$ cat src/rtl/hour_counter_cfg.sv
// Hour counter with preset load, 12/24h BCD display and day carry/borrow pulses.
// All state lives on clk; incoming strobes are plain clock enables.
module hour_counter_cfg #(
    parameter int unsigned HOURS_PER_DAY = 24,
    parameter int unsigned W             = 5
) (
    input  logic         clk,
    input  logic         rst_n,
    input  logic         inc_hour,
    input  logic         dec_hour,
    input  logic         load,
    input  logic [W-1:0] load_val,
    input  logic         mode_12h,
    output logic [W-1:0] o_hour,
    output logic [7:0]   o_hour_bcd,
    output logic         o_pm,
    output logic         o_day_carry,
    output logic         o_day_borrow,
    output logic         o_load_err
);

    localparam logic [W-1:0] MAX_CNT = W'(HOURS_PER_DAY - 1);
    localparam logic [W:0]   HPD_EXT = (W+1)'(HOURS_PER_DAY);
    localparam logic         MODE_OK = 1'(HOURS_PER_DAY == 24);

    if (HOURS_PER_DAY < 2 || HOURS_PER_DAY > 99 || (64'd1 << W) < 64'(HOURS_PER_DAY))
    begin : gen_bad_param
        $error("hour_counter_cfg: illegal HOURS_PER_DAY/W combination");
    end

    function automatic logic [7:0] to_bcd(input logic [6:0] v);
        logic [3:0] tens;
        logic [3:0] ones;
        tens = 4'(v / 7'd10);
        ones = 4'(v % 7'd10);
        return {tens, ones};
    endfunction

    logic [W-1:0] cnt_q, cnt_d;
    logic         carry_d, borrow_d, err_d;
    logic [7:0]   bcd_q, bcd_d;
    logic         pm_q, pm_d;
    logic         carry_q, borrow_q, err_q;
    logic         mode_eff;
    logic [6:0]   disp_val;
    logic [6:0]   h12;

    always_comb begin
        cnt_d    = cnt_q;
        carry_d  = 1'b0;
        borrow_d = 1'b0;
        err_d    = 1'b0;
        if (load) begin
            // Out-of-range presets are rejected before they can reach cnt.
            if ({1'b0, load_val} < HPD_EXT) begin
                cnt_d = load_val;
            end else begin
                err_d = 1'b1;
            end
        end else if (inc_hour && !dec_hour) begin
            if (cnt_q == MAX_CNT) begin
                cnt_d   = '0;
                carry_d = 1'b1;
            end else begin
                cnt_d = cnt_q + W'(1);
            end
        end else if (dec_hour && !inc_hour) begin
            if (cnt_q == '0) begin
                cnt_d    = MAX_CNT;
                borrow_d = 1'b1;
            end else begin
                cnt_d = cnt_q - W'(1);
            end
        end
    end

    // Display follows next-state cnt so it lines up with o_hour.
    always_comb begin
        mode_eff = mode_12h & MODE_OK;
        disp_val = 7'(cnt_d);
        h12      = (disp_val >= 7'd12) ? (disp_val - 7'd12) : disp_val;
        if (h12 == 7'd0) begin
            h12 = 7'd12;
        end
        if (mode_eff) begin
            bcd_d = to_bcd(h12);
            pm_d  = (disp_val >= 7'd12);
        end else begin
            bcd_d = to_bcd(disp_val);
            pm_d  = 1'b0;
        end
    end

    always_ff @(posedge clk or negedge rst_n) begin
        if (!rst_n) begin
            cnt_q    <= '0;
            bcd_q    <= 8'h00;
            pm_q     <= 1'b0;
            carry_q  <= 1'b0;
            borrow_q <= 1'b0;
            err_q    <= 1'b0;
        end else begin
            cnt_q    <= cnt_d;
            bcd_q    <= bcd_d;
            pm_q     <= pm_d;
            carry_q  <= carry_d;
            borrow_q <= borrow_d;
            err_q    <= err_d;
        end
    end

    assign o_hour       = cnt_q;
    assign o_hour_bcd   = bcd_q;
    assign o_pm         = pm_q;
    assign o_day_carry  = carry_q;
    assign o_day_borrow = borrow_q;
    assign o_load_err   = err_q;

endmodule

$ cat config.mk
export PLATFORM = asap7
export DESIGN_NAME = hour_counter_cfg
export DESIGN_NICKNAME = d
export VERILOG_FILES = /design/src/rtl/hour_counter_cfg.sv
export SDC_FILE = /design/constraint.sdc
export NUM_CORES = 1
export LEC_CHECK = 0
export ABC_AREA = 1
export BUFFER_PORTS_ARGS = -buffer_cell BUFx2_ASAP7_75t_R
export CAP_MARGIN = 20
export CORE_ASPECT_RATIO = 1.25
export CORE_UTILIZATION = 30
export CORNER = BC
export CTS_BUF_LIST = BUFx16f_ASAP7_75t_R
export CTS_CLUSTER_SIZE = 24
export DETAILED_ROUTE_END_ITERATION = 6
export SYNTH_ARGS = -nofsm -noshare
export SYNTH_HDL_FRONTEND = slang
export SYNTH_SLANG_ARGS = --single-unit
$ cat constraint.sdc
# times in ps, capacitances in fF
create_clock -name clk -period 600 [get_ports clk]
set_input_delay 60 -clock clk [delete_from_list [all_inputs] [get_ports clk]]
set_output_delay 60 -clock clk [all_outputs]
set_load 5 [all_outputs]
==> results of run 1 <==
==> stage by stage <==
step | power, W | std cells | setup WS [ps]
finish | 0.000185 | 247 | 299
global route | 0.000191 | 247 | 288
CTS | 0.000186 | 247 | 298
detailed placement | 0.000124 | 243 | 290
global placement | 0.000124 | 243 | 292
floorplan | 0.000113 | 162 | 316
==> synthesized netlist by cell type <==
master / n / area [µm²]
AND2x2: 3 / 0.262
AND2x4: 2 / 0.292
AND3x1: 2 / 0.175
AND3x4: 1 / 0.204
AND4x1: 1 / 0.102
AND4x2: 1 / 0.117
AND5x1: 1 / 0.117
AO21x1: 4 / 0.350
AOI211x1: 1 / 0.175
AOI21x1: 12 / 1.40
BUFx2: 4 / 0.292
BUFx6f: 2 / 0.292
DFFASRHQNx1: 14 / 5.31
INVx1: 27 / 1.18
INVx2: 6 / 0.350
INVx4: 1 / 0.0875
NAND2x1: 10 / 0.875
NAND2x2: 3 / 0.437
NAND3x1: 1 / 0.160
NOR2x1: 10 / 0.875
NOR2x2: 2 / 0.292
NOR3x1: 4 / 0.642
OA211x2: 2 / 0.233
OA21x2: 5 / 0.510
OAI21x1: 20 / 2.33
OR3x1: 1 / 0.0875
TIEHIx1: 1 / 0.0437
TIELOx1: 1 / 0.0437
XOR2x1: 1 / 0.175
XOR2x2: 5 / 0.802
==> cell type report <==
class,instances,area share (%)
tap,62,7.90
sequential,14,23.2
inverter,34,7.07
timing repair buffer,25,7.96
multi-input combinational,92,46.4
clock inverter,1,0.255
tie,16,3.06
clock buffer,3,4.20
==> worst reg2reg max path, delay by kind of cell (launching register included) <==
family / cells / stage delay, ps
AO/OA/AOI/OAI: 6 / 92
XOR/XNOR: 3 / 83
flip-flops: 1 / 62
AND/OR/NAND/NOR: 3 / 49
==> cell usage in the layout, fill, tap and decap left out, types with 3 or more instances in the layout <==
cell         Yosys  layout
TIEHIx1          1      14
INVx2            6       7
NAND2x2          3       3
NOR3x1           4       4
BUFx2            4      25
AOI21x1         12      12
NAND2x1         10      10
NOR2x1          10      10
BUFx16f          0       3
INVx1           27      27
XOR2x2           5       5
DFFASRHQNx1     14      14
OAI21x1         20      20
OA21x2           5       5
AO21x1           4       4
AND2x2           3       3
==> cell families after synthesis <==
| group | count (synthesis) |
|---|---|
| AO/OA/AOI/OAI | 44 |
| XOR/XNOR | 6 |
| buffers and inverters | 40 |
| flip-flops | 14 |
| other | 2 |
| AND/OR/NAND/NOR | 42 |
==> layer usage <==
metal	vias up	routed length, µm	GRT usage, %
M1	520	-	-
M2	647	94	7.12
M3	43	154	8.55
M4	22	19	1.01
M5	0	19	2.22
M6	0	0	0
M7	-	0	0
==> state kept, by name, indices dropped and copies added, names as in the netlist <==
| name | cells |
|---|---|
| o_day_borrow | 1 |
| o_hour_bcd | 5 |
| o_load_err | 1 |
| o_day_carry | 1 |
| o_hour | 5 |
| o_pm | 1 |
==> worst paths after layout <==
path / from / to / slack (ps)
worst max-delay path: o_hour[0] / o_hour_bcd[2] / 299
worst min-delay path: rst_n / o_hour_bcd[4] / 36
worst max register to register: o_hour[0] / o_hour_bcd[2] / 299
worst min register to register: o_hour[4] / o_day_borrow / 50
max in group asynchronous: rst_n / o_hour[3] / 552
min in group clk: load_val[3] / o_load_err / 48
==> power by group through the flow <==
stage / Sequential (W) / Clock, W / Combinational (W)
finish: 0.0000398 / 0.0000616 / 0.0000833
global route: 0.0000403 / 0.0000633 / 0.0000873
CTS: 0.0000399 / 0.0000621 / 0.0000842
detailed placement: 0.0000403 / 0 / 0.0000840
global placement: 0.0000403 / 0 / 0.0000839
floorplan: 0.0000381 / 0 / 0.0000748
==> summary.txt, run 1 <==
Run status
  – Outcome: finished, final reports clean

STA
  – Crit path time final: 301 ps
  – Max-slew headroom: 82.3%
  – Total Neg Setup Slack: 0 ps
  – RSZ-0062 raised after global routing: no
  – FMAX: 3320 MHz
  – Final setup fails: 0
  – Final Slew Violations: 0
  – Final Hold Fails: 0
  – Worst Skew: 0.847 ps
  – Slew @ Worst Pin: between 50 and 60 ps
  – Hold WS: 36.2 ps
  – Fin crit share: 50.1%

Synth
  – Syn avg cell area: roughly 0.12 µm²
  – Number of synthesized register bits: 14
  – Compound-Gate Fraction of Synth Area: 27.5%
  – Xor/xnor share of the synthesized area: under 10%
  – Distinct cells, synth: 30
  – YS warnings: 1
  – Main combinational cell family by area after synthesis: compound AO/OA/AOI/OAI gates
  – Post-synthesis adder-cell area fraction: 0%
  – Mapped cell area: roughly 18 µm²
  – Post-Syn Instances: 148
  – Simple-Gate Fraction of Synth Area: about a quarter
  – Seq/Total Area, Yosys: 29.1%

Final layout
  – Multi-input gate area: 10.6 µm²
  – Final Net Count: 197
  – Antenna diode count: 0
  – Sequential Area: ~5.3 µm²
  – Area Overhead vs Synth: 25.7%
  – Final instance area: 22.9 µm²
  – Core Util, Final: 39.6%
  – Share of layout cells above drive strength 1: 32.4%
  – Fillers: 338

Floorplan
  – Area of the die: 96.0 µm²
  – Die Y-Extent: 10.7 µm
  – Num rows: 31
  – Placeable Area: between 50 and 60 µm²
  – I/O Pins: 28
  – Starting Density: about a third
  – Die Wd: 8.97 µm

Setup path
  – Critical path class: flop to flop
  – Crit start category: flop
  – Critical path depth in cells: 12
  – Worst EP required: 613 ps
  – Slowest stage cell, crit path: DFFASRHQNx1
  – Worst-path fanout max: 7
  – Arr. time, crit path: about 310 ps
  – Crit-path max cell delay: 62 ps
  – Worst setup EP type: flop
  – Path depth of the worst reg2reg path: 12
  – CP top delay family: compound AO/OA/AOI/OAI gates
  – Buffers and inverters on the worst path: 0
  – Crit-path cells: NOR3x1 > XOR2x2 > NAND2x1 > OAI21x1 > AOI21x1 > XOR2x2 > AOI21x1 > OAI21x1 > AOI21x1 > XOR2x1 > OAI21x1 > NAND2x2

GRT
  – Largest net degree at the start of global routing: 15
  – Gr ovfl total: 0
  – Vias in the first global route: approximately 1,200
  – Total track usage: 3.90%
  – First-pass GRT wire length: ~470 µm

Routing
  – Initial DRC Count: 29
  – WL final: 286 µm
  – ANT nets after route: 0
  – DRC Markers: 0
  – Pre-antenna DRT Iters: 2
  – Vias per Instance: 4.99
  – Routed wire per std cell: roughly 1.2 µm
  – Via count: ~1,200

Clocking
  – Post-CTS Setup Inserts: 0
  – H-tree depth: 1
  – Hold-fix buffers, CTS: 0
  – Cts repair resizes: 0
  – Total CTS buffers: 3
  – Clk pin slew, worst setup/hold paths: 7 ps
  – Clock Sinks: 14
  – Clk Latency, worst-skew pair: approximately 27 ps
  – CTS tree: done
  – Root Buffer: BUFx16f
  – Max clock buf depth: 2

Pwr
  – P_sw: approximately 0.000074 W
  – Static Leak: 11.3 nW
  – Sequential share of power: 21.6%
  – Internal Dissipation: 0.000111 W
  – Logic pwr share: 45.1%
  – Clk network pwr share: 33.4%
  – Sw frac: 39.8%
  – Worst vdd ir: 1.70 mV
  – Pwr/cell area: roughly 8100 nW/µm²

Place
  – PortBufs: 25
  – HPWL Detailed: 255 µm
  – Gp weighted congestion: 0.516
  – Post-DP Area: ~22 µm²

Flow run
  – Max_cap viols: 0

Worst hold path
  – Hold Crit Class: input port to asynchronous set/reset pin
No activity file was read; power rests on OpenSTA's default activity.
==> run 2: changes to the inputs <==
--- a/config.mk
+++ b/config.mk
@@ -5,7 +5,7 @@
 export SDC_FILE = /design/constraint.sdc
 export NUM_CORES = 1
 export LEC_CHECK = 0
-export ABC_AREA = 1
+export ABC_AREA = 0
 export BUFFER_PORTS_ARGS = -buffer_cell BUFx2_ASAP7_75t_R
 export CAP_MARGIN = 20
 export CORE_ASPECT_RATIO = 1.25
==> constraint.sdc (replaced) <==
# times in ps, capacitances in fF
create_clock -name clk -period 259 [get_ports clk]
set_input_delay 25.9 -clock clk [delete_from_list [all_inputs] [get_ports clk]]
set_output_delay 25.9 -clock clk [all_outputs]
set_load 5 [all_outputs]
==> summary.txt, run 2 <==
Run status
  – Outcome: finished, final reports clean

STA
  – Hold WS: 1.91 ps (-34.3 ps)
  – Slew @ Worst Pin: 57.0 ps (+0.437 ps)
  – RSZ-0062 raised after global routing: no
  – FMAX: 4050 MHz (+22%)
  – Worst Skew: 1.17 ps (+0.323 ps)
  – Crit path time final: 247 ps (-54.0 ps)
  – Final Slew Violations: 0 (unchanged)
  – Final setup fails: 0 (unchanged)
  – Max-slew headroom: 82.2% (-0.14 points)
  – Final Hold Fails: 0 (unchanged)
  – Total Neg Setup Slack: 0 ps (unchanged)
  – Fin crit share: 95.3% (+45 points)

Routing
  – ANT nets after route: 0 (unchanged)
  – DRC Markers: 0 (unchanged)
  – Vias per Instance: 5.42 (+8.7%)
  – Routed wire per std cell: 1.40 µm (+21%)
  – Pre-antenna DRT Iters: 2 (unchanged)
  – Via count: 1,312 (+6.5%)
  – Initial DRC Count: 45 (+55%)
  – WL final: 340 µm (+19%)

Pwr
  – Worst vdd ir: 3.90 mV (+130%)
  – Static Leak: 11.4 nW (+0.47%)
  – Overall power after layout: 0.000400 W (+120%)
  – Pwr/cell area: 18,000 nW/µm² (+120%)

GRT
  – Total track usage: 4.72% (+0.82 points)
  – Largest net degree at the start of global routing: 18 (+3)
  – Gr ovfl total: 0 (unchanged)
  – Vias in the first global route: 1,325 (+13%)
  – First-pass GRT wire length: 570 µm (+21%)

Clocking
  – Cts repair resizes: 0 (unchanged)
  – Total CTS buffers: 3 (unchanged)
  – Root Buffer: BUFx16f
  – Post-CTS Setup Inserts: 0 (unchanged)
  – H-tree depth: 1 (unchanged)
  – Max clock buf depth: 2 (unchanged)
  – Clock Sinks: 14 (unchanged)
  – Hold-fix buffers, CTS: 0 (unchanged)
  – Clk Latency, worst-skew pair: 28 ps (about the same)
  – Clk pin slew, worst setup/hold paths: 7 ps (about the same)
  – CTS tree: done

Final layout
  – Core Util, Final: 38.6% (-0.93 points)
  – Share of layout cells above drive strength 1: 37.8% (+5.3 points)
  – Commonest non-fill, non-tap cell in the layout: BUFx2
  – Fillers: 326 (-3.6%)
  – Antenna diode count: 0 (unchanged)
  – Area Overhead vs Synth: 24.1%
  – Most frequent cells in the layout: BUFx2 (25), INVx1 (18), DFFASRHQNx1 (14), TIEHIx1 (14), AO21x1 (13)
  – Final Net Count: 193 (-2.0%)

Setup path
  – Crit-path cells: BUFx3 > NAND2x1 > OR5x1 > AO32x1 > OR2x2 > INVx8 > AND4x1 > AO21x1 > AO32x2
  – CP startpoint: o_hour[0]
  – Crit start category: flop
  – Worst setup EP type: flop
  – Critical path class: flop to flop
  – R2R setup slack: 12 ps (-287 ps)
  – Slowest stage cell, crit path: DFFASRHQNx1
  – Worst EP required: 272 ps (-341 ps)
  – Path depth of the worst reg2reg path: 9 (-3)
  – Arr. time, crit path: 260 ps (-54 ps)
  – Worst r2r src: o_hour[0]
  – Worst-path fanout max: 5 (-2)
  – Crit-path max cell delay: 51 ps (-11 ps)

Synth
  – Main synth FF type: DFFASRHQNx1
  – Cell accounting for the most synthesized area: DFFASRHQNx1
  – Main area contributors after synthesis: DFFASRHQNx1 (30%), AO21x1 (6.4%), BUFx6f (5.7%), AND3x1 (5.4%), INVx1 (4.4%)
  – Share of the synthesized area in the top cell type: 29.7% (+0.55 points)
  – Number of synthesized register bits: 14 (unchanged)
  – Fraction of registers with async set/reset: 100% (unchanged)
  – Distinct cells, synth: 37 (+23%)
  – Top-count cell post-synth: INVx1
  – YS warnings: 1 (unchanged)
  – Seq/Total Area, Yosys: 29.7% (+0.55 points)
  – Post-Syn Instances: 141 (-4.7%)
  – Mapped cell area: 17.9 µm² (-1.8%)
  – Commonest cells post-synth: INVx1 (18), DFFASRHQNx1 (14), AO21x1 (13)
  – Syn avg cell area: 0.127 µm² (+3.0%)

Place
  – Gp weighted congestion: 0.490 (-5.1%)
  – PortBufs: 25 (unchanged)
  – HPWL Detailed: 287 µm (+13%)

Floorplan
  – Starting Density: 31.1% (-0.34 points)
  – Area of the die: 94.6 µm² (-1.5%)
  – Placeable Area: 57.4 µm² (-0.78%)
  – Die Y-Extent: 10.6 µm (-0.75%)
  – Die Wd: 8.90 µm (-0.71%)
  – Num rows: 31 (unchanged)
  – I/O Pins: 28 (unchanged)

Worst hold path
  – Hold Crit Class: input port to asynchronous set/reset pin

Flow run
  – Max_cap viols: 0 (unchanged)
-- run 2: critical path: cells and delay by family, from the launching register on --
| kind | cells | cell delay, ps |
|---|---|---|
| DFF | 1 | 51 |
| AOI/OAI and AO/OA | 3 | 57 |
| and+or+nand+nor | 4 | 96 |
| buffers and inverters | 2 | 27 |
-- run 2: cell families after synthesis --
| logic type | count (synthesis) | synth area share (%) |
|---|---|---|
| buffers and inverters | 36 | 17.0 |
| xor gates and xnor gates | 3 | 2.69 |
| and+or+nand+nor | 50 | 26.8 |
| AOI/OAI and AO/OA | 35 | 22.7 |
| other | 2 | 0.489 |
| adders and majority gates | 1 | 0.734 |
| DFF | 14 | 29.7 |
-- run 2: power by group --
part           switching, W  internal, W  leakage, nW  total [W]
Sequential       0.00000942    0.0000808         1.58  0.0000902
Clock             0.0000330     0.000105        0.978   0.000138
Combinational     0.0000957    0.0000757         8.83   0.000171
Total              0.000138     0.000262         11.4   0.000400
-- run 2: per-stage QoR --
step | area [µm²] | std cells | worst slack, ps
final | 22.2 | 242 | 12.2
after global routing | 22.2 | 242 | 3.75
after CTS | 22.2 | 242 | 12.7
after detailed placement | 21.2 | 239 | 13.1
after global placement | 21.2 | 239 | 15.8
after floorplan | 18.5 | 155 | 12.2
-- run 2: worst paths after layout --
path,to
min in group clk,o_load_err
hold reg to reg,o_day_carry
setup / recovery,o_hour_bcd[2]
max in group asynchronous,o_day_carry
hold / removal,o_hour_bcd[2]
setup reg to reg,o_hour_bcd[2]
-- run 2: routing by layer --
metal,wire length (µm),vias up,part of all wire (%),track usage (%)
M7,0,-,0,0
M6,0,0,0,0
M5,19,0,5.6,2.40
M4,21,17,6.2,1.42
M3,170,44,50,9.66
M2,129,711,38,9.54
M1,-,540,-,-
-- run 2: final cells by class --
type	count	area, µm²	share of cell area (%)
tie cells	16	0.700	3.16
clock buffers	3	0.962	4.34
multi-input cells	89	9.45	42.6
repair buffers	36	2.84	12.8
well taps	62	1.81	8.15
inverters	22	1.11	5.00
flip-flops and latches	14	5.31	23.9
==> run 3: changes to the inputs <==
--- a/config.mk
+++ b/config.mk
@@ -8,7 +8,6 @@
 export ABC_AREA = 0
 export BUFFER_PORTS_ARGS = -buffer_cell BUFx2_ASAP7_75t_R
 export CAP_MARGIN = 20
-export CORE_ASPECT_RATIO = 1.25
 export CORE_UTILIZATION = 30
 export CORNER = BC
 export CTS_BUF_LIST = BUFx16f_ASAP7_75t_R
==> constraint.sdc (replaced) <==
# times in ps, capacitances in fF
create_clock -name clk -period 305 [get_ports clk]
set_input_delay 30.5 -clock clk [delete_from_list [all_inputs] [get_ports clk]]
set_output_delay 30.5 -clock clk [all_outputs]
set_load 5 [all_outputs]
==> summary.txt, run 3 (synthesis gave the netlist of run 2 again) <==
Routing
  – Initial DRC Count: 26 (-42%)
  – DRC Markers: 0 (unchanged)
  – WL final: 325 µm (-4.4%)
  – Pre-antenna DRT Iters: 3 (+1)
  – M3 WL: 149 µm (-12%)
  – Vias per Instance: 5.57 (+2.8%)
  – Routed wire per std cell: 1.44 µm (+2.8%)
  – ANT nets after route: 0 (unchanged)
  – Via count: 1,254 (-4.4%)
  – M2 WL: 136 µm (+5.4%)
  – M4 WL post-DR: 23 µm (+9.5%)

GRT
  – Total track usage: 4.31% (-0.41 points)
  – Vias in the first global route: 1,205 (-9.1%)
  – First-pass GRT wire length: 541 µm (-5.1%)
  – Largest net degree at the start of global routing: 18 (unchanged)
  – Gr ovfl total: 0 (unchanged)

STA
  – Fin crit share: 89.5% (-5.8 points)
  – RSZ-0062 raised after global routing: no
  – Final Slew Violations: 0 (unchanged)
  – FMAX: 3660 MHz (-9.6%)
  – Crit path time final: 273 ps (+26.3 ps)
  – Final setup fails: 0 (unchanged)
  – Worst Skew: 1.30 ps (+0.135 ps)
  – Slew @ Worst Pin: 99.4 ps (+42.3 ps)
  – Max-slew headroom: 68.9% (-13 points)
  – Final Hold Fails: 0 (unchanged)
  – Total Neg Setup Slack: 0 ps (unchanged)

Floorplan
  – Die Y-Extent: 9.72 µm (-8.6%)
  – Placeable Area: 58.0 µm² (+0.99%)
  – Area of the die: 94.5 µm² (-0.20%)
  – Die Wd: 9.72 µm (+9.2%)
  – Starting Density: 30.8% (-0.31 points)
  – Num rows: 28 (-9.7%)
  – I/O Pins: 28 (unchanged)

Clocking
  – Total CTS buffers: 3 (unchanged)
  – Post-CTS Setup Inserts: 0 (unchanged)
  – Cts repair resizes: 0 (unchanged)
  – Clock Sinks: 14 (unchanged)
  – H-tree depth: 1 (unchanged)
  – Max clock buf depth: 2 (unchanged)
  – Root Buffer: BUFx16f
  – Clk Latency, worst-skew pair: 28 ps (about the same)
  – CTS tree: done
  – Hold-fix buffers, CTS: 0 (unchanged)
  – Clk pin slew, worst setup/hold paths: 7 ps (about the same)

Final layout
  – Most frequent cells in the layout: BUFx2 (25), INVx1 (18), DFFASRHQNx1 (14), TIEHIx1 (14), AO21x1 (13)
  – Antenna diode count: 0 (unchanged)
  – Commonest non-fill, non-tap cell in the layout: BUFx2
  – Fillers: 309 (-5.2%)
  – Share of layout cells above drive strength 1: 33.7% (-4.0 points)
  – Area Overhead vs Synth: 17.4%
  – Final instance area: 21.0 µm² (-5.4%)
  – Final Net Count: 182 (-5.7%)

Setup path
  – Crit start category: flop
  – Worst-path fanout max: 17 (+12)
  – Path depth of the worst reg2reg path: 7 (-2)
  – Arr. time, crit path: 295 ps (+35 ps)
  – Worst EP required: 327 ps (+55 ps)
  – Critical path class: flop to flop
  – R2R setup slack: 32 ps (+20 ps)
  – FF-to-FF End: o_hour_bcd[1]
  – Worst setup EP type: flop
  – Worst r2r src: o_hour[0]

Worst hold path
  – Hold Crit Class: input port to asynchronous set/reset pin

Pwr
  – Static Leak: 10.6 nW (-7.2%)
  – Pwr/cell area: 15,700 nW/µm² (-13%)
  – Overall power after layout: 0.000329 W (-18%)
  – Worst vdd ir: 5.67 mV (+46%)

Run status
  – Outcome: finished, final reports clean

Place
  – PortBufs: 25 (unchanged)
  – Post-DP Area: 20.0 µm² (-5.6%)
  – HPWL Detailed: 249 µm (-13%)
  – Gp weighted congestion: 0.501 (+2.3%)

Flow run
  – Max_cap viols: 0 (unchanged)
==> run 3: cell count changes in the layout (fill, tap and decap cells not counted), sizes merged <==
cell  delta
BUF     -11
==> run 3: critical path: stages (launching register included) <==
cell and delay [ps]:
DFFASRHQNx1 58, AND2x2 25, AND4x1 22, AO221x1 23, AND3x1 56, XNOR2x2 37
AND3x1 12, OR4x2 29
==> run 3: cell type report <==
| type | count | area (µm²) | share of cell area (%) |
|---|---|---|---|
| multi-input cells | 89 | 9.45 | 45.0 |
| flip-flops and latches | 14 | 5.31 | 25.3 |
| repair buffers | 25 | 1.82 | 8.69 |
| well taps | 56 | 1.63 | 7.78 |
| inverters | 22 | 1.11 | 5.28 |
| clock buffers | 3 | 0.962 | 4.59 |
| tie cells | 16 | 0.700 | 3.34 |
==> run 3: how the worst max path moves through the flow <==
stage               from       endpoint  depth (start not counted)
2_1_floorplan  o_hour[3]  o_hour_bcd[2]                          9
6_report       o_hour[0]  o_hour_bcd[1]                          7
4_1_cts        o_hour[0]  o_hour_bcd[1]                          7
3_5_place_dp   o_hour[0]  o_hour_bcd[1]                          7
3_3_place_gp   o_hour[0]  o_hour_bcd[1]                          7
5_1_grt        o_hour[0]  o_hour_bcd[2]                          7
==> run 3: through the flow <==
stage                     hold slack [ps]  setup slack [ps]  std cells  util [%]
after global placement               36.8              38.9        222      34.5
after CTS                            8.47              35.5        225      36.2
after floorplan                      13.6              58.2        155         -
after global routing                 9.78              27.1        225      36.2
final                                8.20              31.9        225      36.2
after detailed placement             36.9              36.3        222      34.5
==> run 3: power by group <==
part           switching, W  internal (W)  leakage, nW
Combinational     0.0000751     0.0000548         8.00
Sequential        0.0000110     0.0000686         1.58
Clock             0.0000295     0.0000895        0.978
Total              0.000116      0.000213         10.6
==> run 3: layer usage <==
metal | vias to the layer above | track usage [%] | share of wire (%)
M1 | 518 | - | -
M2 | 662 | 9.63 | 42
M3 | 57 | 7.99 | 46
M4 | 17 | 1.27 | 7.1
M5 | 0 | 2.20 | 4.6
M6 | 0 | 0 | 0
M7 | - | 0 | 0
